This run uses the IHP SG13G2 PDK with a modified .lib file. The gates' delay, capacitance and power values were changed, so the results differ from those of the original IHP SG13G2. The other PDK files (.lef, .gds, wire RC) are unchanged.

**src/rtl/sia_pkg.sv**
```systemverilog
// rtl/sia_pkg.sv - shared receiver state type and synchroniser depth for the SIA receive queue
package sia_pkg;

  typedef enum logic [1:0] {
    ST_IDLE,
    ST_START,
    ST_SHIFT,
    ST_COMMIT
  } rx_state_e;

  localparam int SYNC_DEPTH = 2;

endpackage

```
**src/rtl/sia_rxq_v2_if.sv**
```systemverilog
// rtl/sia_rxq_v2_if.sv - host-side receive queue control and status bundle
interface sia_rxq_v2_if #(
  parameter int DEPTH_BITS = 2,
  parameter int DATA_BITS  = 12
);

  logic [DEPTH_BITS:0]  thresh_i;
  logic                 rxq_pop_i;
  logic                 rxq_oe_i;
  logic                 rxq_err_clr_i;
  logic [DATA_BITS-1:0] rxq_dat_o;
  logic [DEPTH_BITS:0]  rxq_level_o;
  logic                 rxq_full_o;
  logic                 rxq_not_empty_o;
  logic                 rxq_thresh_o;
  logic                 rxq_ovr_o;
  logic                 rxq_ferr_o;

  modport master (
    output thresh_i, rxq_pop_i, rxq_oe_i, rxq_err_clr_i,
    input  rxq_dat_o, rxq_level_o, rxq_full_o, rxq_not_empty_o,
    input  rxq_thresh_o, rxq_ovr_o, rxq_ferr_o
  );

  modport slave (
    input  thresh_i, rxq_pop_i, rxq_oe_i, rxq_err_clr_i,
    output rxq_dat_o, rxq_level_o, rxq_full_o, rxq_not_empty_o,
    output rxq_thresh_o, rxq_ovr_o, rxq_ferr_o
  );

endinterface

```
**src/rtl/sia_rxq_fifo.sv**
```systemverilog
// rtl/sia_rxq_fifo.sv - receive word storage with level, threshold and sticky overrun
module sia_rxq_fifo
  import sia_pkg::*;
#(
  parameter int DEPTH_BITS = 2,
  parameter int DATA_BITS  = 12
) (
  input  logic                 clk,
  input  logic                 rst_n,
  input  logic                 push,
  input  logic [DATA_BITS-1:0] push_data,
  input  logic                 pop,
  input  logic                 err_clr,
  input  logic [DEPTH_BITS:0]  thresh,
  output logic [DATA_BITS-1:0] rd_data,
  output logic [DEPTH_BITS:0]  level,
  output logic                 full,
  output logic                 not_empty,
  output logic                 thresh_hit,
  output logic                 ovr
);

  localparam int ENTRIES = 1 << DEPTH_BITS;
  localparam logic [DEPTH_BITS:0] FULL_LEVEL = (DEPTH_BITS+1)'(ENTRIES);

  logic [DATA_BITS-1:0]  mem [ENTRIES];
  logic [DEPTH_BITS-1:0] wr_ptr;
  logic [DEPTH_BITS-1:0] rd_ptr;
  logic                  do_push;
  logic                  do_pop;

  assign full       = (level == FULL_LEVEL);
  assign not_empty  = (level != '0);
  assign thresh_hit = (level >= thresh);
  assign rd_data    = mem[rd_ptr];

  // A pop in the same cycle frees the slot, so a push into a full queue still lands.
  assign do_pop  = pop && not_empty;
  assign do_push = push && (!full || do_pop);

  always_ff @(posedge clk) begin
    if (do_push) begin
      mem[wr_ptr] <= push_data;
    end
  end

  always_ff @(posedge clk or negedge rst_n) begin
    if (!rst_n) begin
      wr_ptr <= '0;
      rd_ptr <= '0;
      level  <= '0;
      ovr    <= 1'b0;
    end else begin
      if (do_push) begin
        wr_ptr <= wr_ptr + DEPTH_BITS'(1);
      end
      if (do_pop) begin
        rd_ptr <= rd_ptr + DEPTH_BITS'(1);
      end
      if (do_push && !do_pop) begin
        level <= level + (DEPTH_BITS+1)'(1);
      end else if (do_pop && !do_push) begin
        level <= level - (DEPTH_BITS+1)'(1);
      end
      if (push && !do_push) begin
        ovr <= 1'b1;
      end else if (err_clr) begin
        ovr <= 1'b0;
      end
    end
  end

endmodule

```
**src/rtl/sia_rxq_v2.sv**
```systemverilog
// rtl/sia_rxq_v2.sv - oversampling serial receiver feeding a buffered receive queue
// Stop-bit checking is built in when SIA_RXQ_FRAME_CHECK_EN is defined.
module sia_rxq_v2
  import sia_pkg::*;
#(
  parameter int SHIFT_REG_WIDTH = 12,
  parameter int BAUD_RATE_WIDTH = 32,
  parameter int DEPTH_BITS      = 2,
  parameter int DATA_BITS       = 12
) (
  input  logic                       clk_i,
  input  logic                       reset_ni,
  input  logic [5:0]                 bits_i,
  input  logic [BAUD_RATE_WIDTH-1:0] baud_i,
  input  logic                       rxd_i,
  sia_rxq_v2_if.slave                rxq
);

  logic [SYNC_DEPTH-1:0]      sync_q;
  logic                       rxd;
  logic                       rxd_q;
  logic                       fall;
  rx_state_e                  state_q;
  rx_state_e                  state_d;
  logic [BAUD_RATE_WIDTH-1:0] cnt_q;
  logic [BAUD_RATE_WIDTH-1:0] baud_q;
  logic [5:0]                 bit_cnt_q;
  logic [SHIFT_REG_WIDTH-1:0] sr_q;
  logic                       cnt_zero;
  logic                       start_load;
  logic                       shift_en;
  logic                       push;
  logic [DATA_BITS-1:0]       rd_data;

  assign rxd      = sync_q[SYNC_DEPTH-1];
  assign fall     = rxd_q && !rxd;
  assign cnt_zero = (cnt_q == '0);

  always_ff @(posedge clk_i or negedge reset_ni) begin
    if (!reset_ni) begin
      sync_q  <= '1;
      rxd_q   <= 1'b1;
      state_q <= ST_IDLE;
    end else begin
      sync_q  <= {sync_q[SYNC_DEPTH-2:0], rxd_i};
      rxd_q   <= rxd;
      state_q <= state_d;
    end
  end

  always_comb begin
    state_d    = state_q;
    start_load = 1'b0;
    shift_en   = 1'b0;
    push       = 1'b0;
    unique case (state_q)
      ST_IDLE: begin
        if (fall) begin
          start_load = 1'b1;
          state_d    = ST_START;
        end
      end
      ST_START: begin
        if (cnt_zero) begin
          if (rxd) begin
            state_d = ST_IDLE;
          end else begin
            shift_en = 1'b1;
            state_d  = ST_SHIFT;
          end
        end
      end
      ST_SHIFT: begin
        if (cnt_zero) begin
          shift_en = 1'b1;
          if (bit_cnt_q == 6'd1) begin
            state_d = ST_COMMIT;
          end
        end
      end
      ST_COMMIT: begin
        state_d = ST_IDLE;
`ifdef SIA_RXQ_FRAME_CHECK_EN
        push = sr_q[SHIFT_REG_WIDTH-1];
`else
        push = 1'b1;
`endif
      end
      default: state_d = ST_IDLE;
    endcase
  end

  // First wait is half a bit period so every later sample lands mid-bit.
  always_ff @(posedge clk_i or negedge reset_ni) begin
    if (!reset_ni) begin
      cnt_q     <= '0;
      baud_q    <= '0;
      bit_cnt_q <= '0;
      sr_q      <= '1;
    end else if (start_load) begin
      baud_q    <= baud_i;
      cnt_q     <= baud_i >> 1;
      bit_cnt_q <= bits_i;
      sr_q      <= '1;
    end else if (shift_en) begin
      sr_q      <= {rxd, sr_q[SHIFT_REG_WIDTH-1:1]};
      cnt_q     <= baud_q;
      bit_cnt_q <= bit_cnt_q - 6'd1;
    end else if (state_q == ST_START || state_q == ST_SHIFT) begin
      cnt_q <= cnt_q - BAUD_RATE_WIDTH'(1);
    end
  end

`ifdef SIA_RXQ_FRAME_CHECK_EN
  logic ferr_q;

  always_ff @(posedge clk_i or negedge reset_ni) begin
    if (!reset_ni) begin
      ferr_q <= 1'b0;
    end else if (state_q == ST_COMMIT && !sr_q[SHIFT_REG_WIDTH-1]) begin
      ferr_q <= 1'b1;
    end else if (rxq.rxq_err_clr_i) begin
      ferr_q <= 1'b0;
    end
  end

  assign rxq.rxq_ferr_o = ferr_q;
`else
  assign rxq.rxq_ferr_o = 1'b0;
`endif

  sia_rxq_fifo #(
    .DEPTH_BITS(DEPTH_BITS),
    .DATA_BITS (DATA_BITS)
  ) u_fifo (
    .clk       (clk_i),
    .rst_n     (reset_ni),
    .push      (push),
    .push_data (sr_q[SHIFT_REG_WIDTH-1 -: DATA_BITS]),
    .pop       (rxq.rxq_pop_i),
    .err_clr   (rxq.rxq_err_clr_i),
    .thresh    (rxq.thresh_i),
    .rd_data   (rd_data),
    .level     (rxq.rxq_level_o),
    .full      (rxq.rxq_full_o),
    .not_empty (rxq.rxq_not_empty_o),
    .thresh_hit(rxq.rxq_thresh_o),
    .ovr       (rxq.rxq_ovr_o)
  );

  assign rxq.rxq_dat_o = rxq.rxq_oe_i ? rd_data : '0;

endmodule
```
**src/flat_wrapper.sv**
```systemverilog
// flat-port wrapper written by rule: the top's interface ports become plain ports
module sia_rxq_v2_flat import sia_pkg::*;
#(
  parameter int SHIFT_REG_WIDTH = 12,
  parameter int BAUD_RATE_WIDTH = 32,
  parameter int DEPTH_BITS      = 2,
  parameter int DATA_BITS       = 12
)
  (clk_i, reset_ni, bits_i, baud_i, rxd_i, rxq_thresh_i, rxq_rxq_pop_i, rxq_rxq_oe_i, rxq_rxq_err_clr_i, rxq_rxq_dat_o, rxq_rxq_level_o, rxq_rxq_full_o, rxq_rxq_not_empty_o, rxq_rxq_thresh_o, rxq_rxq_ovr_o, rxq_rxq_ferr_o);
  sia_rxq_v2_if #(.DEPTH_BITS(DEPTH_BITS), .DATA_BITS(DATA_BITS)) rxq_i ();
  input  logic clk_i;
  input  logic reset_ni;
  input  logic [5:0] bits_i;
  input  logic [BAUD_RATE_WIDTH-1:0] baud_i;
  input  logic rxd_i;
  input wire logic [$bits(rxq_i.thresh_i)-1:0] rxq_thresh_i;
  input wire logic [$bits(rxq_i.rxq_pop_i)-1:0] rxq_rxq_pop_i;
  input wire logic [$bits(rxq_i.rxq_oe_i)-1:0] rxq_rxq_oe_i;
  input wire logic [$bits(rxq_i.rxq_err_clr_i)-1:0] rxq_rxq_err_clr_i;
  output wire logic [$bits(rxq_i.rxq_dat_o)-1:0] rxq_rxq_dat_o;
  output wire logic [$bits(rxq_i.rxq_level_o)-1:0] rxq_rxq_level_o;
  output wire logic [$bits(rxq_i.rxq_full_o)-1:0] rxq_rxq_full_o;
  output wire logic [$bits(rxq_i.rxq_not_empty_o)-1:0] rxq_rxq_not_empty_o;
  output wire logic [$bits(rxq_i.rxq_thresh_o)-1:0] rxq_rxq_thresh_o;
  output wire logic [$bits(rxq_i.rxq_ovr_o)-1:0] rxq_rxq_ovr_o;
  output wire logic [$bits(rxq_i.rxq_ferr_o)-1:0] rxq_rxq_ferr_o;
  assign rxq_i.thresh_i = rxq_thresh_i;
  assign rxq_i.rxq_pop_i = rxq_rxq_pop_i;
  assign rxq_i.rxq_oe_i = rxq_rxq_oe_i;
  assign rxq_i.rxq_err_clr_i = rxq_rxq_err_clr_i;
  assign rxq_rxq_dat_o = rxq_i.rxq_dat_o;
  assign rxq_rxq_level_o = rxq_i.rxq_level_o;
  assign rxq_rxq_full_o = rxq_i.rxq_full_o;
  assign rxq_rxq_not_empty_o = rxq_i.rxq_not_empty_o;
  assign rxq_rxq_thresh_o = rxq_i.rxq_thresh_o;
  assign rxq_rxq_ovr_o = rxq_i.rxq_ovr_o;
  assign rxq_rxq_ferr_o = rxq_i.rxq_ferr_o;
  sia_rxq_v2 #(.SHIFT_REG_WIDTH(SHIFT_REG_WIDTH), .BAUD_RATE_WIDTH(BAUD_RATE_WIDTH), .DEPTH_BITS(DEPTH_BITS), .DATA_BITS(DATA_BITS)) u_core (.clk_i(clk_i), .reset_ni(reset_ni), .bits_i(bits_i), .baud_i(baud_i), .rxd_i(rxd_i), .rxq(rxq_i));
endmodule
```
**config.mk**
```make
export PLATFORM = ihp-sg13g2
export DESIGN_NAME = sia_rxq_v2_flat
export DESIGN_NICKNAME = d
export VERILOG_FILES = /design/src/rtl/sia_pkg.sv /design/src/rtl/sia_rxq_v2_if.sv /design/src/rtl/sia_rxq_fifo.sv /design/src/rtl/sia_rxq_v2.sv /design/src/flat_wrapper.sv
export SDC_FILE = /design/constraint.sdc
export NUM_CORES = 1
export LEC_CHECK = 0
export BUFFER_PORTS_ARGS = -buffer_cell sg13g2_buf_2
export CAP_MARGIN = 5
export CORE_MARGIN = 20
export CORE_UTILIZATION = 45
export CTS_CLUSTER_DIAMETER = 50
export DETAILED_ROUTE_END_ITERATION = 12
export GPL_TIMING_DRIVEN = 1
export LIB_FILES = /design/modified/sg13g2_stdcell_typ_1p20V_25C.lib
export SYNTH_ARGS = -nofsm -noshare
export SYNTH_HDL_FRONTEND = slang
export SYNTH_SLANG_ARGS = --single-unit
export TNS_END_PERCENT = 1
```
**constraint.sdc**
```tcl
create_clock -name clk_i -period 1.8 [get_ports clk_i]
set_input_delay 0.18 -clock clk_i [delete_from_list [all_inputs] [get_ports clk_i]]
set_output_delay 0.18 -clock clk_i [all_outputs]
set_load 0.03 [all_outputs]
```
**ihp-sg13g2_excerpts/config.mk**
```make
# Excerpt of ihp-sg13g2/config.mk
# The design's config.mk overrides what is set with ?=.
export DONT_USE_CELLS += \
sg13g2_lgcp_1 \
sg13g2_sighold \
sg13g2_slgcp_1 \
sg13g2_dfrbp_2
export MIN_ROUTING_LAYER    ?= Metal2
export MAX_ROUTING_LAYER    ?= Metal5
```
**ihp-sg13g2_excerpts/tech.lef**
```lef
# Excerpt of ihp-sg13g2/lef/sg13g2_tech.lef
LAYER Metal2
  TYPE ROUTING ;
  DIRECTION VERTICAL ;
  PITCH 0.48 ;
  WIDTH 0.20 ;
END Metal2
LAYER Metal3
  TYPE ROUTING ;
  DIRECTION HORIZONTAL ;
  PITCH 0.42 ;
  WIDTH 0.20 ;
END Metal3
LAYER Metal4
  TYPE ROUTING ;
  DIRECTION VERTICAL ;
  PITCH 0.48 ;
  WIDTH 0.20 ;
END Metal4
LAYER Metal5
  TYPE ROUTING ;
  DIRECTION HORIZONTAL ;
  PITCH 0.42 ;
  WIDTH 0.20 ;
END Metal5
# Excerpt of ihp-sg13g2/lef/sg13g2_stdcell.lef
SITE CoreSite
  CLASS CORE ;
  SIZE 0.48 BY 3.78 ;
END CoreSite
```
**ihp-sg13g2_excerpts/setRC.tcl**
```tcl
# Excerpt of ihp-sg13g2/setRC.tcl
# kohm/um and pF/um, for estimates until the routed wires are extracted.
set_layer_rc -layer Metal2 -resistance 2.53519E-03 -capacitance 1.69121E-04
set_layer_rc -layer Metal3 -resistance 1.54329E-03 -capacitance 1.82832E-04
set_layer_rc -layer Metal4 -resistance 6.31424E-04 -capacitance 1.66454E-04
set_layer_rc -layer Metal5 -resistance 6.84051E-04 -capacitance 8.57431E-05
set_wire_rc -signal -resistance 2.07259E-03 -capacitance 1.73072E-04
set_wire_rc -clock -resistance 2.48603E-03 -capacitance 1.44812E-04
```
**ihp-sg13g2_excerpts/modified/cells.lib**
```liberty
/* Modified .lib (not the original IHP SG13G2 values) */
/* Excerpt of the modified library that the flow read. It holds, for a selection of cell families,
   the type with the most total area after synthesis of the first run. It also covers part of the
   worst setup path after layout of the first run. Some of that path's arcs have their delay table,
   with only the index points near the path's slews and loads. The other tables are samples, cut to
   their first index points. Other cells, attributes and tables are omitted. */
/* /design/modified/sg13g2_stdcell_typ_1p20V_25C.lib (modified) */
library (sg13g2_stdcell_typ_1p20V_25C) {
  delay_model : table_lookup;
  capacitive_load_unit (1,pf);
  leakage_power_unit : "1pW";
  time_unit : "1ns";
  voltage_unit : "1V";
  nom_voltage : 1.2;
  power_lut_template (POWER_7x7ds1) {
    variable_1 : input_transition_time;
    variable_2 : total_output_net_capacitance;
  }
  lu_table_template (TIMING_DELAY_7x7ds1) {
    variable_1 : input_net_transition;
    variable_2 : total_output_net_capacitance;
  }
  power_lut_template (passive_POWER_7x1ds1) {
    variable_1 : input_transition_time;
  }
  cell (sg13g2_a21oi_1) {
    area : 9.072;
    cell_leakage_power : 141.951;
    pin (Y) {
      direction : "output";
      function : "!((A1*A2)+B1)";
    }
    pin (A1) {
      direction : "input";
      capacitance : 0.00271253;
    }
    pin (A2) {
      direction : "input";
      capacitance : 0.00274454;
    }
    pin (B1) {
      direction : "input";
      capacitance : 0.00259046;
    }
  }
  cell (sg13g2_a21oi_2) {
    area : 14.5152;
    pin (Y) {
      direction : "output";
      function : "!((A1*A2)+B1)";
      timing () {
        related_pin : "A2";
        timing_sense : negative_unate;
        timing_type : combinational;
        cell_rise (TIMING_DELAY_7x7ds1) {
          index_1 ("0.0186, 0.0966");
          index_2 ("0.001, 0.0468");
          values ( \
            "0.0300873, 0.109577", \
            "0.0463437, 0.129125" \
          );
        }
      }
    }
    pin (A1) {
      direction : "input";
      capacitance : 0.00523174;
    }
    pin (A2) {
      direction : "input";
      capacitance : 0.00547225;
    }
    pin (B1) {
      direction : "input";
      capacitance : 0.0050761;
    }
  }
  cell (sg13g2_and2_1) {
    area : 9.072;
    cell_leakage_power : 286.229;
    pin (X) {
      direction : "output";
      function : "(A*B)";
      timing () {
        related_pin : "A";
        timing_sense : positive_unate;
        timing_type : combinational;
        cell_rise (TIMING_DELAY_7x7ds1) {
          index_1 ("0.0186, 0.0966, 0.174");
          index_2 ("0.001, 0.0234, 0.039");
          values ( \
            "0.0563529, 0.11482, 0.151967", \
            "0.0837141, 0.143008, 0.180091", \
            "0.101669, 0.161666, 0.198941" \
          );
        }
      }
    }
    pin (A) {
      direction : "input";
      capacitance : 0.00261884;
    }
    pin (B) {
      direction : "input";
      capacitance : 0.0026122;
    }
  }
  cell (sg13g2_buf_1) {
    area : 7.2576;
    cell_leakage_power : 166.579;
    pin (X) {
      direction : "output";
      function : "A";
    }
    pin (A) {
      direction : "input";
      capacitance : 0.00153911;
    }
  }
  cell (sg13g2_buf_2) {
    area : 9.072;
    pin (X) {
      direction : "output";
      function : "A";
      timing () {
        related_pin : "A";
        timing_sense : positive_unate;
        timing_type : combinational;
        cell_rise (TIMING_DELAY_7x7ds1) {
          index_1 ("0.3294, 0.6408");
          index_2 ("0.001, 0.0468");
          values ( \
            "0.155848, 0.234311", \
            "0.204956, 0.293504" \
          );
        }
      }
    }
    pin (A) {
      direction : "input";
      capacitance : 0.0017811;
    }
  }
  cell (sg13g2_dfrbpq_1) {
    area : 48.9888;
    cell_leakage_power : 908.718;
    pin (Q) {
      direction : "output";
      function : "IQ";
      timing () {
        related_pin : "CLK";
        timing_sense : non_unate;
        timing_type : rising_edge;
        cell_fall (TIMING_DELAY_7x7ds1) {
          index_1 ("0.0186, 0.0966");
          index_2 ("0.0234, 0.039");
          values ( \
            "0.144291, 0.168174", \
            "0.170329, 0.194306" \
          );
        }
      }
    }
    pin (CLK) {
      direction : "input";
      capacitance : 0.00252041;
      internal_power () {
        rise_power (passive_POWER_7x1ds1) {
          index_1 ("0.0186, 0.0966, 0.174");
          values ( \
            "0.0102735, 0.00991427, 0.00993882" \
          );
        }
      }
    }
    pin (D) {
      direction : "input";
      capacitance : 0.00129185;
    }
    pin (RESET_B) {
      direction : "input";
      capacitance : 0.00462886;
    }
    ff (IQ,IQN) {
      clear : "RESET_B'";
      clocked_on : "CLK";
      next_state : "D";
    }
  }
  cell (sg13g2_inv_1) {
    area : 5.4432;
    cell_leakage_power : 91.3546;
    pin (Y) {
      direction : "output";
      function : "!(A)";
      timing () {
        related_pin : "A";
        timing_sense : negative_unate;
        timing_type : combinational;
        cell_rise (TIMING_DELAY_7x7ds1) {
          index_1 ("0.0186, 0.0966, 0.174");
          index_2 ("0.001, 0.0234");
          values ( \
            "0.0131614, 0.054334", \
            "0.0254934, 0.0815226", \
            "0.031654, 0.103059" \
          );
        }
      }
    }
    pin (A) {
      direction : "input";
      capacitance : 0.00203589;
    }
  }
  cell (sg13g2_mux2_1) {
    area : 18.144;
    cell_leakage_power : 374.435;
    pin (X) {
      direction : "output";
      function : "(!S*A0)+(S*A1)";
      timing () {
        related_pin : "A0";
        timing_sense : positive_unate;
        timing_type : combinational;
        cell_rise (TIMING_DELAY_7x7ds1) {
          index_1 ("0.0186, 0.0966");
          index_2 ("0.001, 0.0234");
          values ( \
            "0.0443246, 0.0839456", \
            "0.0642493, 0.104057" \
          );
        }
      }
    }
    pin (A0) {
      direction : "input";
      capacitance : 0.00225225;
    }
    pin (A1) {
      direction : "input";
      capacitance : 0.00233653;
    }
    pin (S) {
      direction : "input";
      capacitance : 0.00409075;
    }
  }
  cell (sg13g2_nand2_1) {
    area : 7.2576;
    cell_leakage_power : 208.801;
    pin (Y) {
      direction : "output";
      function : "!(A*B)";
      internal_power () {
        related_pin : "B";
        rise_power (POWER_7x7ds1) {
          index_1 ("0.0186, 0.0966");
          index_2 ("0.001, 0.0234");
          values ( \
            "0.0015537, 0.00167122", \
            "0.00143219, 0.00156279" \
          );
        }
      }
    }
    pin (A) {
      direction : "input";
      capacitance : 0.00282821;
    }
    pin (B) {
      direction : "input";
      capacitance : 0.00291856;
    }
  }
  cell (sg13g2_nand2_2) {
    area : 10.8864;
    pin (Y) {
      direction : "output";
      function : "!(A*B)";
      timing () {
        related_pin : "B";
        timing_sense : negative_unate;
        timing_type : combinational;
        cell_fall (TIMING_DELAY_7x7ds1) {
          index_1 ("0.0966, 0.174");
          index_2 ("0.001, 0.0468, 0.078");
          values ( \
            "0.0407224, 0.120809, 0.168526", \
            "0.0502157, 0.143209, 0.193089" \
          );
        }
      }
    }
    pin (A) {
      direction : "input";
      capacitance : 0.00547979;
    }
    pin (B) {
      direction : "input";
      capacitance : 0.00559887;
    }
  }
  cell (sg13g2_nor2_1) {
    area : 7.2576;
    cell_leakage_power : 102.825;
    pin (Y) {
      direction : "output";
      function : "!(A+B)";
    }
    pin (A) {
      direction : "input";
      capacitance : 0.00270621;
    }
    pin (B) {
      direction : "input";
      capacitance : 0.00259796;
    }
  }
  cell (sg13g2_nor4_2) {
    area : 21.7728;
    pin (Y) {
      direction : "output";
      function : "!(A+B+C+D)";
      timing () {
        related_pin : "C";
        timing_sense : negative_unate;
        timing_type : combinational;
        cell_rise (TIMING_DELAY_7x7ds1) {
          index_1 ("0.0186, 0.0966, 0.174, 0.3294, 0.6408");
          index_2 ("0.001, 0.0468");
          values ( \
            "0.0841704, 0.337186", \
            "0.105952, 0.361219", \
            "0.120594, 0.383564", \
            "0.141594, 0.428841", \
            "0.169408, 0.510797" \
          );
        }
      }
    }
    pin (A) {
      direction : "input";
      capacitance : 0.0051254;
    }
    pin (B) {
      direction : "input";
      capacitance : 0.00508827;
    }
    pin (C) {
      direction : "input";
      capacitance : 0.00504813;
    }
    pin (D) {
      direction : "input";
      capacitance : 0.00492523;
    }
  }
  cell (sg13g2_o21ai_1) {
    area : 9.072;
    cell_leakage_power : 287.473;
    pin (Y) {
      direction : "output";
      function : "!((A1+A2)*B1)";
      timing () {
        related_pin : "A1";
        timing_sense : negative_unate;
        timing_type : combinational;
        cell_rise (TIMING_DELAY_7x7ds1) {
          index_1 ("0.0186, 0.0966");
          index_2 ("0.001, 0.0234, 0.039");
          values ( \
            "0.0461206, 0.154303, 0.228379", \
            "0.0657903, 0.176662, 0.250934" \
          );
        }
      }
      internal_power () {
        related_pin : "B1";
        rise_power (POWER_7x7ds1) {
          index_1 ("0.0186, 0.0966");
          index_2 ("0.001, 0.0234, 0.039");
          values ( \
            "0.000897593, 0.00116979, 0.00116575", \
            "0.000816306, 0.00104469, 0.00106534" \
          );
        }
      }
    }
    pin (A1) {
      direction : "input";
      capacitance : 0.00289953;
    }
    pin (A2) {
      direction : "input";
      capacitance : 0.00287292;
    }
    pin (B1) {
      direction : "input";
      capacitance : 0.00276028;
    }
  }
  cell (sg13g2_or4_1) {
    area : 14.5152;
    cell_leakage_power : 322.683;
    pin (X) {
      direction : "output";
      function : "(A+B+C+D)";
      timing () {
        related_pin : "A";
        timing_sense : positive_unate;
        timing_type : combinational;
        cell_rise (TIMING_DELAY_7x7ds1) {
          index_1 ("0.0186, 0.0966");
          index_2 ("0.001, 0.0234, 0.039");
          values ( \
            "0.0452585, 0.091918, 0.121522", \
            "0.0741221, 0.120679, 0.150293" \
          );
        }
      }
    }
    pin (A) {
      direction : "input";
      capacitance : 0.00175974;
    }
    pin (B) {
      direction : "input";
      capacitance : 0.00169806;
    }
    pin (C) {
      direction : "input";
      capacitance : 0.00167579;
    }
    pin (D) {
      direction : "input";
      capacitance : 0.00161996;
    }
  }
  cell (sg13g2_tiehi) {
    area : 7.2576;
    cell_leakage_power : 89.4218;
    pin (L_HI) {
      direction : "output";
      function : "1";
    }
  }
  cell (sg13g2_xnor2_1) {
    area : 14.5152;
    cell_leakage_power : 529.766;
    pin (Y) {
      direction : "output";
      function : "!(A^B)";
      timing () {
        related_pin : "A";
        timing_sense : non_unate;
        timing_type : combinational;
        cell_rise (TIMING_DELAY_7x7ds1) {
          index_1 ("0.0186, 0.0966, 0.174");
          index_2 ("0.001, 0.0234, 0.039");
          values ( \
            "0.0348135, 0.119306, 0.176862", \
            "0.0524402, 0.139893, 0.197683", \
            "0.0633902, 0.157675, 0.215964" \
          );
        }
      }
    }
    pin (A) {
      direction : "input";
      capacitance : 0.00466609;
    }
    pin (B) {
      direction : "input";
      capacitance : 0.0042233;
    }
  }
}
```
(results with the modified .lib)
# Word level (Yosys, flattened, before mapping)
# Memories as Yosys holds them, arrays and structs flattened.
# Index checks and enable logic that the tools add are counted.
dict set report op_classes {
  n_addsub 6
  order_cmp 1
  n_eq_ne 9
  mux 27
  n_reduce_logical 20
}
# cell n
set ops {}
lappend ops {{2-to-1 mux 32 bit} 3}
lappend ops {{2-to-1 mux 12 bit} 3}
lappend ops {{zero test 32 bit} 1}
lappend ops {{subtractor 32 x 1 -> 32 bit (second input constant)} 1}
lappend ops {{2-to-1 mux 6 bit} 2}
lappend ops {{2-to-1 mux 1 bit} 10}
lappend ops {{2-to-1 mux 2 bit} 5}
lappend ops {{inequality test 2 x 1 -> 1 bit (second input constant)} 4}
lappend ops {{case mux 2 bit (4 select lines)} 1}
lappend ops {{== test 6 x 1 -> 1 bit (second input constant)} 1}
lappend ops {{logical AND 1 bit} 6}
lappend ops {{2-to-1 mux 3 bit} 2}
lappend ops {{nonzero test 2 bit} 3}
lappend ops {{nonzero test 3 bit} 2}
lappend ops {{subtractor 6 x 1 -> 6 bit (second input constant)} 1}
lappend ops {{adder 2 x 1 -> 2 bit (second input constant)} 2}
lappend ops {{== test 2 bit (second input constant)} 2}
lappend ops {{zero test 1 bit} 4}
lappend ops {{AND reduction 4 bit} 1}
lappend ops {{adder 3 x 1 -> 3 bit (second input constant)} 1}
lappend ops {{== test 3 bit (second input constant)} 1}
lappend ops {{greater-or-equal comparator 3 bit} 1}
lappend ops {{subtractor 3 x 1 -> 3 bit (second input constant)} 1}
lappend ops {{== test 2 x 1 -> 1 bit (second input constant)} 1}
lappend ops {{other kinds (3)} 4}
dict set report word_totals {
  ff_bits 95
  mem_bits_rw 48
  inputBits 47
  output_inout_bits 20
  elab_cells 75
  mem_count 1
}
# memory words word_bits read_ports rd_clocked_by_memory_dff wr line_no
set memory_table {}
lappend memory_table {u_core.u_fifo.mem 4 12 1 0 1 sia_rxq_fifo.sv:26} ;# logic [DATA_BITS-1:0] mem [ENTRIES];

# Logic depth before layout (Yosys ltp)
# Gate-level depths: netlist of the first run.
dict set report depth {
  depth_word 8
  ltp_mapped 9
  mapped_depth_nobuf 5
}

# By module
# A second synthesis of the first run with hierarchy kept.
dict set report hier_totals {
  cells_unflattened 724
  hier_area_um2 13471.2
}
# module n_inst cells_per_inst area_each_um2
set modules_own_cells {}
lappend modules_own_cells {sia_rxq_v2 1 543 8645.0}
lappend modules_own_cells {sia_rxq_fifo 1 181 4826.2}

# Least setup slack after synthesis of the first run
# No wires, ideal clock.
dict set report synth_path {
  kind {register -> register}
  startpoint {reg u_core.cnt_q[3]}
  endpoint {reg u_core.cnt_q[29]}
  arrival_time_ps 972
  t_required_ps 1707
  path_slack_ps 734
  stages_incl_launch_ff 8
  n_path_buf 2
  period_less_slack_ps 1066
  cell_sequence {dfrbpq_1 > buf_8 > nor4_2 > nand3_1 > buf_4 > nor4_1 > mux2_1 > nor4_1}
}
dict set report synth_via {
  elab_chain_cells 5
  elab_cells_between_ends 9
}
# item line_no
set synth_rtl {}
lappend synth_rtl {{from (decl)} sia_rxq_v2.sv:25} ;# logic [BAUD_RATE_WIDTH-1:0] cnt_q;
lappend synth_rtl {{from (signal assigned)} sia_rxq_v2.sv:102} ;# cnt_q <= baud_i >> 1;
lappend synth_rtl {{from (signal assigned)} sia_rxq_v2.sv:107} ;# cnt_q <= baud_q;
lappend synth_rtl {{from (signal assigned)} sia_rxq_v2.sv:110} ;# cnt_q <= cnt_q - BAUD_RATE_WIDTH'(1);
lappend synth_rtl {{branches (longest 5 deep; another with subtractor 32 x 1 -> 32 bit)} --}
# Parallel ways; which one is timed is not known. The select of a mux whose other input is x is not followed.
# A chain may end at the register's enable or synchronous reset.

# Worst setup path in the final report of the first run
dict set report layout_path {
  startpoint {reg u_core.cnt_q[20]}
  endpoint {reg u_core.sr_q[9]}
}
dict set report layout_via {
  elab_chain_cells 4
  elab_cells_between_ends 5
}
# item line_no
set layout_rtl {}
lappend layout_rtl {{zero test 32 bit (*)} sia_rxq_v2.sv:37} ;# assign cnt_zero = (cnt_q == '0);
lappend layout_rtl {{2-to-1 mux 1 bit (on tied branches)} {sia_rxq_v2.sv:74, sia_rxq_v2.sv:64}}
lappend layout_rtl {{case mux 1 bit (2 select lines) (*)} sia_rxq_v2.sv:56} ;# unique case (state_q)
lappend layout_rtl {{nonzero test 2 bit (no line) (*)} --}
lappend layout_rtl {{to (signal assigned)} sia_rxq_v2.sv:106} ;# sr_q <= {rxd, sr_q[SHIFT_REG_WIDTH-1:1]};
lappend layout_rtl {{to (decl)} sia_rxq_v2.sv:28} ;# logic [SHIFT_REG_WIDTH-1:0] sr_q;
# Every way passes the cells marked *; elsewhere a longest branch is shown, timed or not.

# Cells and area after synthesis of the first run, for the excerpt's cell types
# cell n total_area_um2
set synth_cells_by_type {}
lappend synth_cells_by_type {dfrbpq_1 143 7005.4}
lappend synth_cells_by_type {o21ai_1 106 961.6}
lappend synth_cells_by_type {nand2_1 107 776.6}
lappend synth_cells_by_type {mux2_1 26 471.7}
lappend synth_cells_by_type {nor2_1 50 362.9}
lappend synth_cells_by_type {buf_1 45 326.6}
lappend synth_cells_by_type {and2_1 26 235.9}
lappend synth_cells_by_type {buf_2 26 235.9}
lappend synth_cells_by_type {a21oi_1 20 181.4}
lappend synth_cells_by_type {nor4_2 8 174.2}
lappend synth_cells_by_type {xnor2_1 8 116.1}
lappend synth_cells_by_type {inv_1 21 114.3}
lappend synth_cells_by_type {a21oi_2 7 101.6}
lappend synth_cells_by_type {nand2_2 8 87.1}
lappend synth_cells_by_type {or4_1 5 72.6}
lappend synth_cells_by_type {tiehi 1 7.3}
lappend synth_cells_by_type {{types not in the excerpt (22)} 182 2510.6}
lappend synth_cells_by_type {{all cells} 789 13741.7}

# Worst setup path after layout of the first run, arc by arc
# With extracted wires. A load is pins plus wire; the timer also models wire resistance, so a delay can differ from the table's value at that load.
dict set report layout_path_start {
  kind {register -> register}
  launch_clk_at_ns 0.3275
}
# cell pins edges wire_delay_in_ns in_slew_ns fanout load_cap_pF arc_delay_ns
set layout_arcs {}
lappend layout_arcs {dfrbpq_1 {CLK -> Q} {rise -> fall} 0.0000 0.0271 6 0.0288 0.1553}
lappend layout_arcs {nor4_2 {C -> Y} {fall -> rise} 0.0002 0.0648 4 0.0190 0.1969}
lappend layout_arcs {nand4_1 {B -> Y} {rise -> fall} 0.0003 0.1956 5 0.0338 0.2851}
lappend layout_arcs {nor4_2 {C -> Y} {fall -> rise} 0.0007 0.2798 8 0.0439 0.3961}
lappend layout_arcs {buf_2 {A -> X} {rise -> rise} 0.0013 0.3929 7 0.0448 0.2424}
lappend layout_arcs {nand2_2 {B -> Y} {rise -> fall} 0.0007 0.1091 1 0.0105 0.0592}
lappend layout_arcs {a21oi_2 {A2 -> Y} {fall -> rise} 0.0002 0.0385 1 0.0040 0.0394}
dict set report layout_path_end {
  arrival_time_ns 1.7052
  t_required_ns 2.0453
  path_slack_ns 0.3401
}

(results with the modified .lib)
==> flow_summary.ini, run 1 <==
[outcome]
status = complete, but fails checks
violations = fanout limit

[synth]
synth_area_leader_cell = dfrbpq_1
synthTopCellsByCount = dfrbpq_1 (143), nand2_1 (107), o21ai_1 (106)
ys_types = 38
synth_flop_cell = dfrbpq_1
synth_area_leaders = dfrbpq_1 (51%), o21ai_1 (7.0%), nand2_1 (5.7%)
syn-cell-area_mm2 = 0.0137
yosysWarnings = 1
yosys.area.top_type_share = 0.510
ys_seq_elements = 143
yosysSeqAreaShare = 0.510
synth.avg_cell_area_um2 = 17.4
syn_inst = 789
post-synth-top-count-cell = dfrbpq_1

[sta]
final_max_slew_viol_count = 0
period_needed_ns = 1.46
fmax_mhz = 685
setup_viol = 0
drv_fanout = 1
timing.final.hold_violations = 0
relSlewSlack = 0.843
period_share = 0.811
setup_tns_ns = 0
holdWs_ns = 0.0115
skew_ns = 0.00995
tightest_slew_ns = 0.393
rsz0062_at_grt = false

[routing]
final_antenna_net_count = 0
drt_pass1_iterations = 4
num_vias = 6048
wl_per_cell_um = 25.5
drtIter0Drc = 235
remaining_drc_errors = 0
routed_wl_um = 25200
vias_per_cell = 6.12

[global_routing]
grt_pass1_vias = 6338
grt_usage = 0.0745
grt_max_degree = 17
grt_pass1_wl_um = 40500
grt-ovfl-total = 0
grt_antenna_before_repair = 0

[worst_setup_path]
cp_data_required_time_ns = 2.05
critPathMaxFanout = 8
arrival_ns = 1.71
r2r_cells = 6
worstSetupStartpoint = u_core.cnt_q[20]
reg2reg_from = u_core.cnt_q[20]
start_kind = register
worstSetupPathType = reg -> reg
cp-end-kind = register

[floorplan]
num_tap_cells = 0
start_util = 0.464
core_area_mm2 = 0.0296
die-area_mm2 = 0.0461
fp-row-count = 45
die_h_um = 215
io_pins = 67
die_w_um = 215

[pwr]
switching_share = 0.185
seqPwrFrac = 0.513
power.internal_mw = 8.09
switching_power_mw = 1.84
pwr_density_cell_mw_per_mm2 = 598
irDropWorstVdd_uv = 7450
pwr-share-comb = 0.116
power_frac_clock = 0.371
leakage_nw = 1470

[clock_tree]
cts_tree = done
clk_pin_slew_ns = 0.03
clock_latency_ns = 0.33
clockRootBuffer = buf_8
clockBufferDepth = 3
clock_tree.htree_level_count = 5
cts_buffers = 49
ctsResizeCount = 0
cts.sinks = 143

[hold_path]
whs_path_depth = 2
hp-start = baud_i[31]
min-delay-path-class = in -> reg

[final_layout]
stdcell_count = 988
area_growth_pct = 20.8
drive_gt1_frac = 0.168
layout.nets = 1022
stdcell_area_mm2 = 0.0166
insertedDiodeCount = 0

[placement]
gp_congestion = 0.488
dp_hpwl_um = 18800
port_buffers = 65
dpl-instance-area_mm2 = 0.0143
dp_cells = 887

[run]
max_cap_violations = 0
metrics by stage:
stage	worst slack (ns)	power (mW)	util
2_1_floorplan	0.734	5.99	-
3_3_place_gp	0.401	6.19	0.481
3_5_place_dp	0.369	6.21	0.481
4_1_cts	0.351	9.96	0.559
5_1_grt	0.166	10.3	0.560
6_report	0.340	9.93	0.560
worst paths after layout:
kind                                      to  slack, ns
setup / recovery              u_core.sr_q[9]       0.34
hold / removal             u_core.baud_q[31]       0.01
setup reg to reg              u_core.sr_q[9]       0.34
hold reg to reg             u_core.sync_q[1]       0.13
max in group asynchronous     u_core.sr_q[2]       1.26
min in group asynchronous  u_core.baud_q[26]       0.03
cell usage in the layout (no fill, tap or decap), types with 8 or more instances in the layout:
cell type and instances:
buf_4 15, nand2_2 8, nand3_1 14, mux4_1 12, nor3_1 20, buf_16 16
and2_1 26, dlygate4sd3_1 37, nor4_1 18, nand2_1 107, nor4_2 8, a21oi_1 20
nand4_1 15, xnor2_1 8, a21o_1 12, mux2_1 26, buf_1 69, dfrbpq_1 143
o21ai_1 106, nand2b_1 15, tiehi 48, inv_1 21, nor2_1 50, buf_2 72
buf_8 33, a22oi_1 14, a221oi_1 11
power by group through the flow:
stage	sequential, mW	clock, mW	combinational, mW
global placement	5.11	0	1.08
CTS	5.09	3.72	1.15
floorplan	4.92	0	1.07
finish	5.09	3.69	1.15
detailed placement	5.12	0	1.09
global route	5.15	3.87	1.28
routing by layer:
metal	part of all wire	routed length [um]	global-route usage	vias to the layer above
Metal5	0	0	0	-
Metal4	0.015	391	0	0
Metal3	0.44	11100	0.119	64
Metal2	0.54	13700	0.186	2792
Metal1	-	-	-	3192
registers in the layout (all words and copies together), names as in the netlist:
signal,flops
u_core.rxd_q,1
u_core.baud_q,32
u_core.cnt_q,32
u_core.u_fifo.ovr,1
u_core.u_fifo.rd_ptr,2
u_core.bit_cnt_q,6
u_core.u_fifo.level,3
u_core.sr_q,12
u_core.sync_q,2
u_core.u_fifo.wr_ptr,2
u_core.u_fifo.mem,48
u_core.state_q,2
what timing repair did:
item                      in CTS  in global routing
hold buffers                  36                  1
setup buffers                  0                  0
hold endpoints to repair      43                  1
cell type report:
class                      count  area (um2)
sequential                   143        7010
tie                           49         356
multi-input combinational    533        5640
fill                        1580       13000
clock buffer                  64        1720
inverter                      21         114
timing repair buffer         178        1760
worst max-delay path, stage by stage, from the launching register on:
cell,delay [ns]
dfrbpq_1,0.16
nor4_2,0.20
nand4_1,0.29
nor4_2,0.40
buf_2,0.24
nand2_2,0.06
a21oi_2,0.04
cells by family (layout without fill, tap and decap cells):
| kind of cell | count (synthesis) | in the layout | synth area share |
|---|---|---|---|
| AO/OA/AOI/OAI | 170 | 170 | 0.124 |
| XOR/XNOR | 10 | 10 | 0.0106 |
| buffers and inverters | 111 | 263 | 0.0788 |
| flip-flops | 143 | 143 | 0.510 |
| multiplexers | 38 | 38 | 0.0676 |
| other | 2 | 49 | 0.00106 |
| AND/OR/NAND/NOR | 315 | 315 | 0.208 |
Power figures use the tool's default switching activity.
==> inputs of run 2 (changes only) <==
PLACE_DENSITY = 0.67   (was unset)
clock period = 1.25 ns   (was 1.8 ns; I/O delays follow)
(results with the modified .lib)
==> flow_summary.ini, run 2 (synthesized netlist as in run 1, its figures left out) <==
[worst_setup_path]
rr_endpoint = u_core.cnt_q[20]
path_cells = buf_4, mux4_1, and2_1, buf_2
start_kind = register
cp-end-kind = output port
worstSetupPathType = reg -> out
arrival_ns = 1.05
r2r_slack_ns = 0.10
slowest_stage = dfrbpq_1
reg2reg_from = u_core.cnt_q[9]
r2r_cells = 7
crit_path_max_incr_delay_ns = 0.22
cp_data_required_time_ns = 1.12
critPathMaxFanout = 7

[pwr]
irDropWorstVdd_uv = 9140
pwr_density_cell_mw_per_mm2 = 854
leakage_nw = 1450

[global_routing]
grt_usage = 0.0765
grt_max_degree = 17
grt_pass1_vias = 6399
grt_antenna_before_repair = 0
grt_pass1_wl_um = 41500
grt-ovfl-total = 0

[outcome]
status = complete, but fails checks
violations = fanout limit

[final_layout]
stdcell_area_mm2 = 0.0168
n_fill_cell = 1572
insertedDiodeCount = 0
drive_gt1_frac = 0.180
layout.nets = 1044
reg.largest.list = u_core.u_fifo.mem: 48 flops, u_core.baud_q: 32 flops, u_core.cnt_q: 32 flops
top_register = u_core.u_fifo.mem
final_cell_mix = dfrbpq_1 (143), nand2_1 (107), o21ai_1 (106), buf_2 (82), buf_1 (74)
layout_commonest_cell = dfrbpq_1
area_growth_pct = 22.6
stdcell_count = 1010
largest_reg_flops = 48

[routing]
routed-wl-metal3_um = 11400
drt_pass1_iterations = 4
remaining_drc_errors = 0
vias_per_cell = 6.04
num_vias = 6096
highest_layer = Metal4
final_antenna_net_count = 0
metal2_length_um = 14300
drtIter0Drc = 263
wl_metal4_um = 375
wl_per_cell_um = 25.8
routed_wl_um = 26100

[floorplan]
num_tap_cells = 0
io_pins = 67
fp-row-count = 45
core_area_mm2 = 0.0296
die_w_um = 215
start_util = 0.464
die-area_mm2 = 0.0461
die_h_um = 215

[placement]
dp_cells = 903
dpl-instance-area_mm2 = 0.0144
dp_hpwl_um = 18800
gp_congestion = 0.498
port_buffers = 65

[sta]
timing.final.hold_violations = 0
setup_tns_ns = 0
final_max_slew_viol_count = 0
period_needed_ns = 1.17
skew_ns = 0.00688
rsz0062_at_grt = true
drv_fanout = 1
relSlewSlack = 0.871
setup_viol = 0
period_share = 0.937
holdWs_ns = 0.0198
fmax_mhz = 854
tightest_slew_ns = 0.324

[clock_tree]
cts_buffers = 49
cts.sinks = 143
clock_tree.htree_level_count = 5
cts_tree = done
clockBufferDepth = 3
clk_pin_slew_ns = 0.02
clock_latency_ns = 0.33
clockRootBuffer = buf_8

[run]
max_cap_violations = 0

[hold_path]
min-delay-path-class = in -> async
==> run 2: cell types whose count changed in the layout (fill, tap and decap cells not counted), sizes merged <==
| cell | previous run | this run |
|---|---|---|
| dlygate4sd3 | 37 | 41 |
| buf | 205 | 223 |
==> run 2: layout make-up <==
cell class / instances / area [um2] / area share
sequential: 143 / 7010 / 0.416
inverter: 21 / 114 / 0.00678
tie: 49 / 356 / 0.0211
timing repair buffer: 200 / 1990 / 0.118
clock buffer: 64 / 1720 / 0.102
multi-input combinational: 533 / 5660 / 0.336
==> run 2: routing by layer <==
metal / GRT usage / up-vias
Metal4: 0 / 0
Metal2: 0.193 / 2769
Metal5: 0 / -
Metal1: - / 3248
Metal3: 0.120 / 79
==> run 2: repair_timing <==
item / CTS / global route
setup buffers: 0 / 2
resized for setup: 0 / 8
hold buffers: 41 / 0
endpoints found under the setup margin: 0 / 31
endpoints found under the hold margin: 69 / 0
==> run 2: where the power goes <==
group / total (mW) / internal, mW / switching [mW]
clock network: 5.32 / 3.91 / 1.41
registers: 7.36 / 6.87 / 0.497
logic: 1.70 / 0.916 / 0.787
==> run 2: through the flow <==
stage	utilization	total power [mW]	worst slack, ns
global route	0.568	14.9	-0.00155
global placement	0.486	8.95	0.0891
floorplan	-	8.63	0.184
finish	0.568	14.4	0.0786
CTS	0.567	14.4	0.0282
detailed placement	0.486	8.98	0.0750
==> run 2: worst max-delay path: cells and delay by family (launching register included) <==
| family | cells | cell delay, ns |
|---|---|---|
| flops | 1 | 0.22 |
| buf+inv | 2 | 0.29 |
| simple gates | 1 | 0.06 |
| mux | 1 | 0.14 |
==> run 2: worst max-delay path by stage <==
stage,startpoint,to,depth (start not counted)
global route,u_core.u_fifo.rd_ptr[0],rxq_rxq_dat_o[11],4
CTS,u_core.u_fifo.rd_ptr[0],rxq_rxq_dat_o[11],4
floorplan,u_core.cnt_q[3],u_core.cnt_q[29],7
detailed placement,u_core.cnt_q[9],u_core.cnt_q[20],7
global placement,u_core.cnt_q[7],u_core.cnt_q[24],7
finish,u_core.u_fifo.rd_ptr[0],rxq_rxq_dat_o[2],4
==> inputs of run 3 (changes only) <==
CORE_ASPECT_RATIO = 2   (was unset)
CORE_UTILIZATION = 35   (was 45)
PLACE_DENSITY = unset   (was 0.67)
(results with the modified .lib)
==> flow_summary.ini, run 3 (synthesized netlist as in run 1, its figures left out) <==
[floorplan]
io_pins = 67
core_area_mm2 = 0.0385
die-area_mm2 = 0.0577
die_h_um = 320
start_util = 0.357
die_w_um = 180
num_tap_cells = 0
fp-row-count = 73

[worst_setup_path]
critPathBufInv = 2
crit_path_max_incr_delay_ns = 0.20
path_cells = nor4_2, nand3_1, buf_1, buf_2, nor3_2, mux2_1, nor4_2
crit_top_cell = nor4_2
start_kind = register
critPathMaxFanout = 6
worstSetupPathType = reg -> reg
cp_top_family = simple AND/OR/NAND/NOR gates
slowest_stage = nor4_2
arrival_ns = 1.41
cp-end-kind = register
cp_data_required_time_ns = 1.48

[final_layout]
largest_reg_flops = 48
layout_commonest_cell = dfrbpq_1
final_cell_mix = dfrbpq_1 (143), nand2_1 (107), o21ai_1 (106), buf_1 (93), buf_2 (90)
stdcell_count = 1036
top_register = u_core.u_fifo.mem
insertedDiodeCount = 0
reg.largest.list = u_core.u_fifo.mem: 48 flops, u_core.baud_q: 32 flops, u_core.cnt_q: 32 flops
multiInputGateArea_mm2 = 0.00566
drive_gt1_frac = 0.181
n_fill_cell = 2319
fin_util = 0.443
area_growth_pct = 24.1
layout.nets = 1070
final-seq-area_mm2 = 0.00701

[placement]
place_ws_ns = 0.0283
dp_hpwl_um = 21600
dp_cells = 927
port_buffers = 65
gp_congestion = 0.497

[clock_tree]
clock_tree.htree_level_count = 5
cts_tree = done
clockRootBuffer = buf_8
clockBufferDepth = 3
clock_latency_ns = 0.33
cts.sinks = 143
cts_buffers = 49
clk_pin_slew_ns = 0.03

[routing]
final_antenna_net_count = 0
drt_pass1_iterations = 4
vias_per_cell = 6.15
routed_wl_um = 28400
num_vias = 6370
remaining_drc_errors = 0
wl_per_cell_um = 27.4
drtIter0Drc = 374

[sta]
setup_viol = 0
holdWs_ns = 0.0291
tightest_slew_ns = 0.290
fmax_mhz = 847
relSlewSlack = 0.884
setup_tns_ns = 0
drv_fanout = 1
final_max_slew_viol_count = 0
period_needed_ns = 1.18
setup_slack_ns = 0.0687
period_share = 0.945
timing.final.hold_violations = 0
rsz0062_at_grt = true
skew_ns = 0.00748

[pwr]
leakage_nw = 2270
pwr_density_cell_mw_per_mm2 = 852
power_frac_clock = 0.370
switching_share = 0.194
seqPwrFrac = 0.504
pwr-share-comb = 0.126
irDropWorstVdd_uv = 6700
switching_power_mw = 2.82
power.internal_mw = 11.7

[outcome]
status = complete, but fails checks
violations = fanout limit

[global_routing]
grt_usage = 0.0664
grt_antenna_before_repair = 0
grt_pass1_vias = 6481
grt-ovfl-total = 0
grt_pass1_wl_um = 44000
grt_max_degree = 17

[hold_path]
min-delay-path-class = in -> async

[run]
max_cap_violations = 0
run 3: per-layer routing:
metal   track usage  wire, um  up-vias  part of all wire
Metal2        0.191     16700     2911              0.59
Metal3       0.0836     10300      171              0.36
Metal1            -         -     3283                 -
Metal5            0        20        -           0.00071
Metal4      0.00569      1310        5             0.046
run 3: worst reg2reg max path: cells and delay by family, from the launching register on:
| kind | cells | stage delay, ns |
|---|---|---|
| simple gates | 4 | 0.58 |
| mux | 1 | 0.11 |
| flops | 1 | 0.14 |
| buf+inv | 2 | 0.25 |
run 3: layout make-up:
type | count | area share
clock buffer | 64 | 0.101
multi-input combinational | 533 | 0.332
inverter | 21 | 0.00670
sequential | 143 | 0.411
tie | 49 | 0.0208
timing repair buffer | 226 | 0.129
run 3: path summary, 6_finish.rpt:
path,start,endpoint,slack (ns),depth (start not counted)
max reg2reg,u_core.cnt_q[4],u_core.cnt_q[25],0.07,7
max,u_core.cnt_q[4],u_core.cnt_q[25],0.07,7
min reg2reg,u_core.sync_q[0],u_core.sync_q[1],0.14,0
max in group asynchronous,reset_ni,u_core.sync_q[0],0.78,3
min,reset_ni,u_core.bit_cnt_q[3],0.03,1
min in group clk_i,u_core.sync_q[0],u_core.sync_q[1],0.14,0
run 3: power by group through the flow:
| stage | sequential [mW] | combinational (mW) | clock [mW] |
|---|---|---|---|
| floorplan | 7.09 | 1.54 | 0 |
| global placement | 7.34 | 1.70 | 0 |
| detailed placement | 7.36 | 1.72 | 0 |
| CTS | 7.32 | 1.82 | 5.44 |
| global route | 7.40 | 2.03 | 5.66 |
| finish | 7.33 | 1.83 | 5.38 |
run 3: per-stage QoR:
step | cell area (um2) | total power [mW]
2_1_floorplan | 14100 | 8.63
3_3_place_gp | 14600 | 9.04
3_5_place_dp | 14600 | 9.08
4_1_cts | 17000 | 14.6
5_1_grt | 17100 | 15.1
6_report | 17100 | 14.5
run 3: timing repair:
action | in CTS | in global routing
gates resized for setup | 0 | 6
endpoints found under the hold margin | 69 | 0
hold buffers | 41 | 0
setup buffers | 0 | 4
endpoints found under the setup margin | 0 | 31
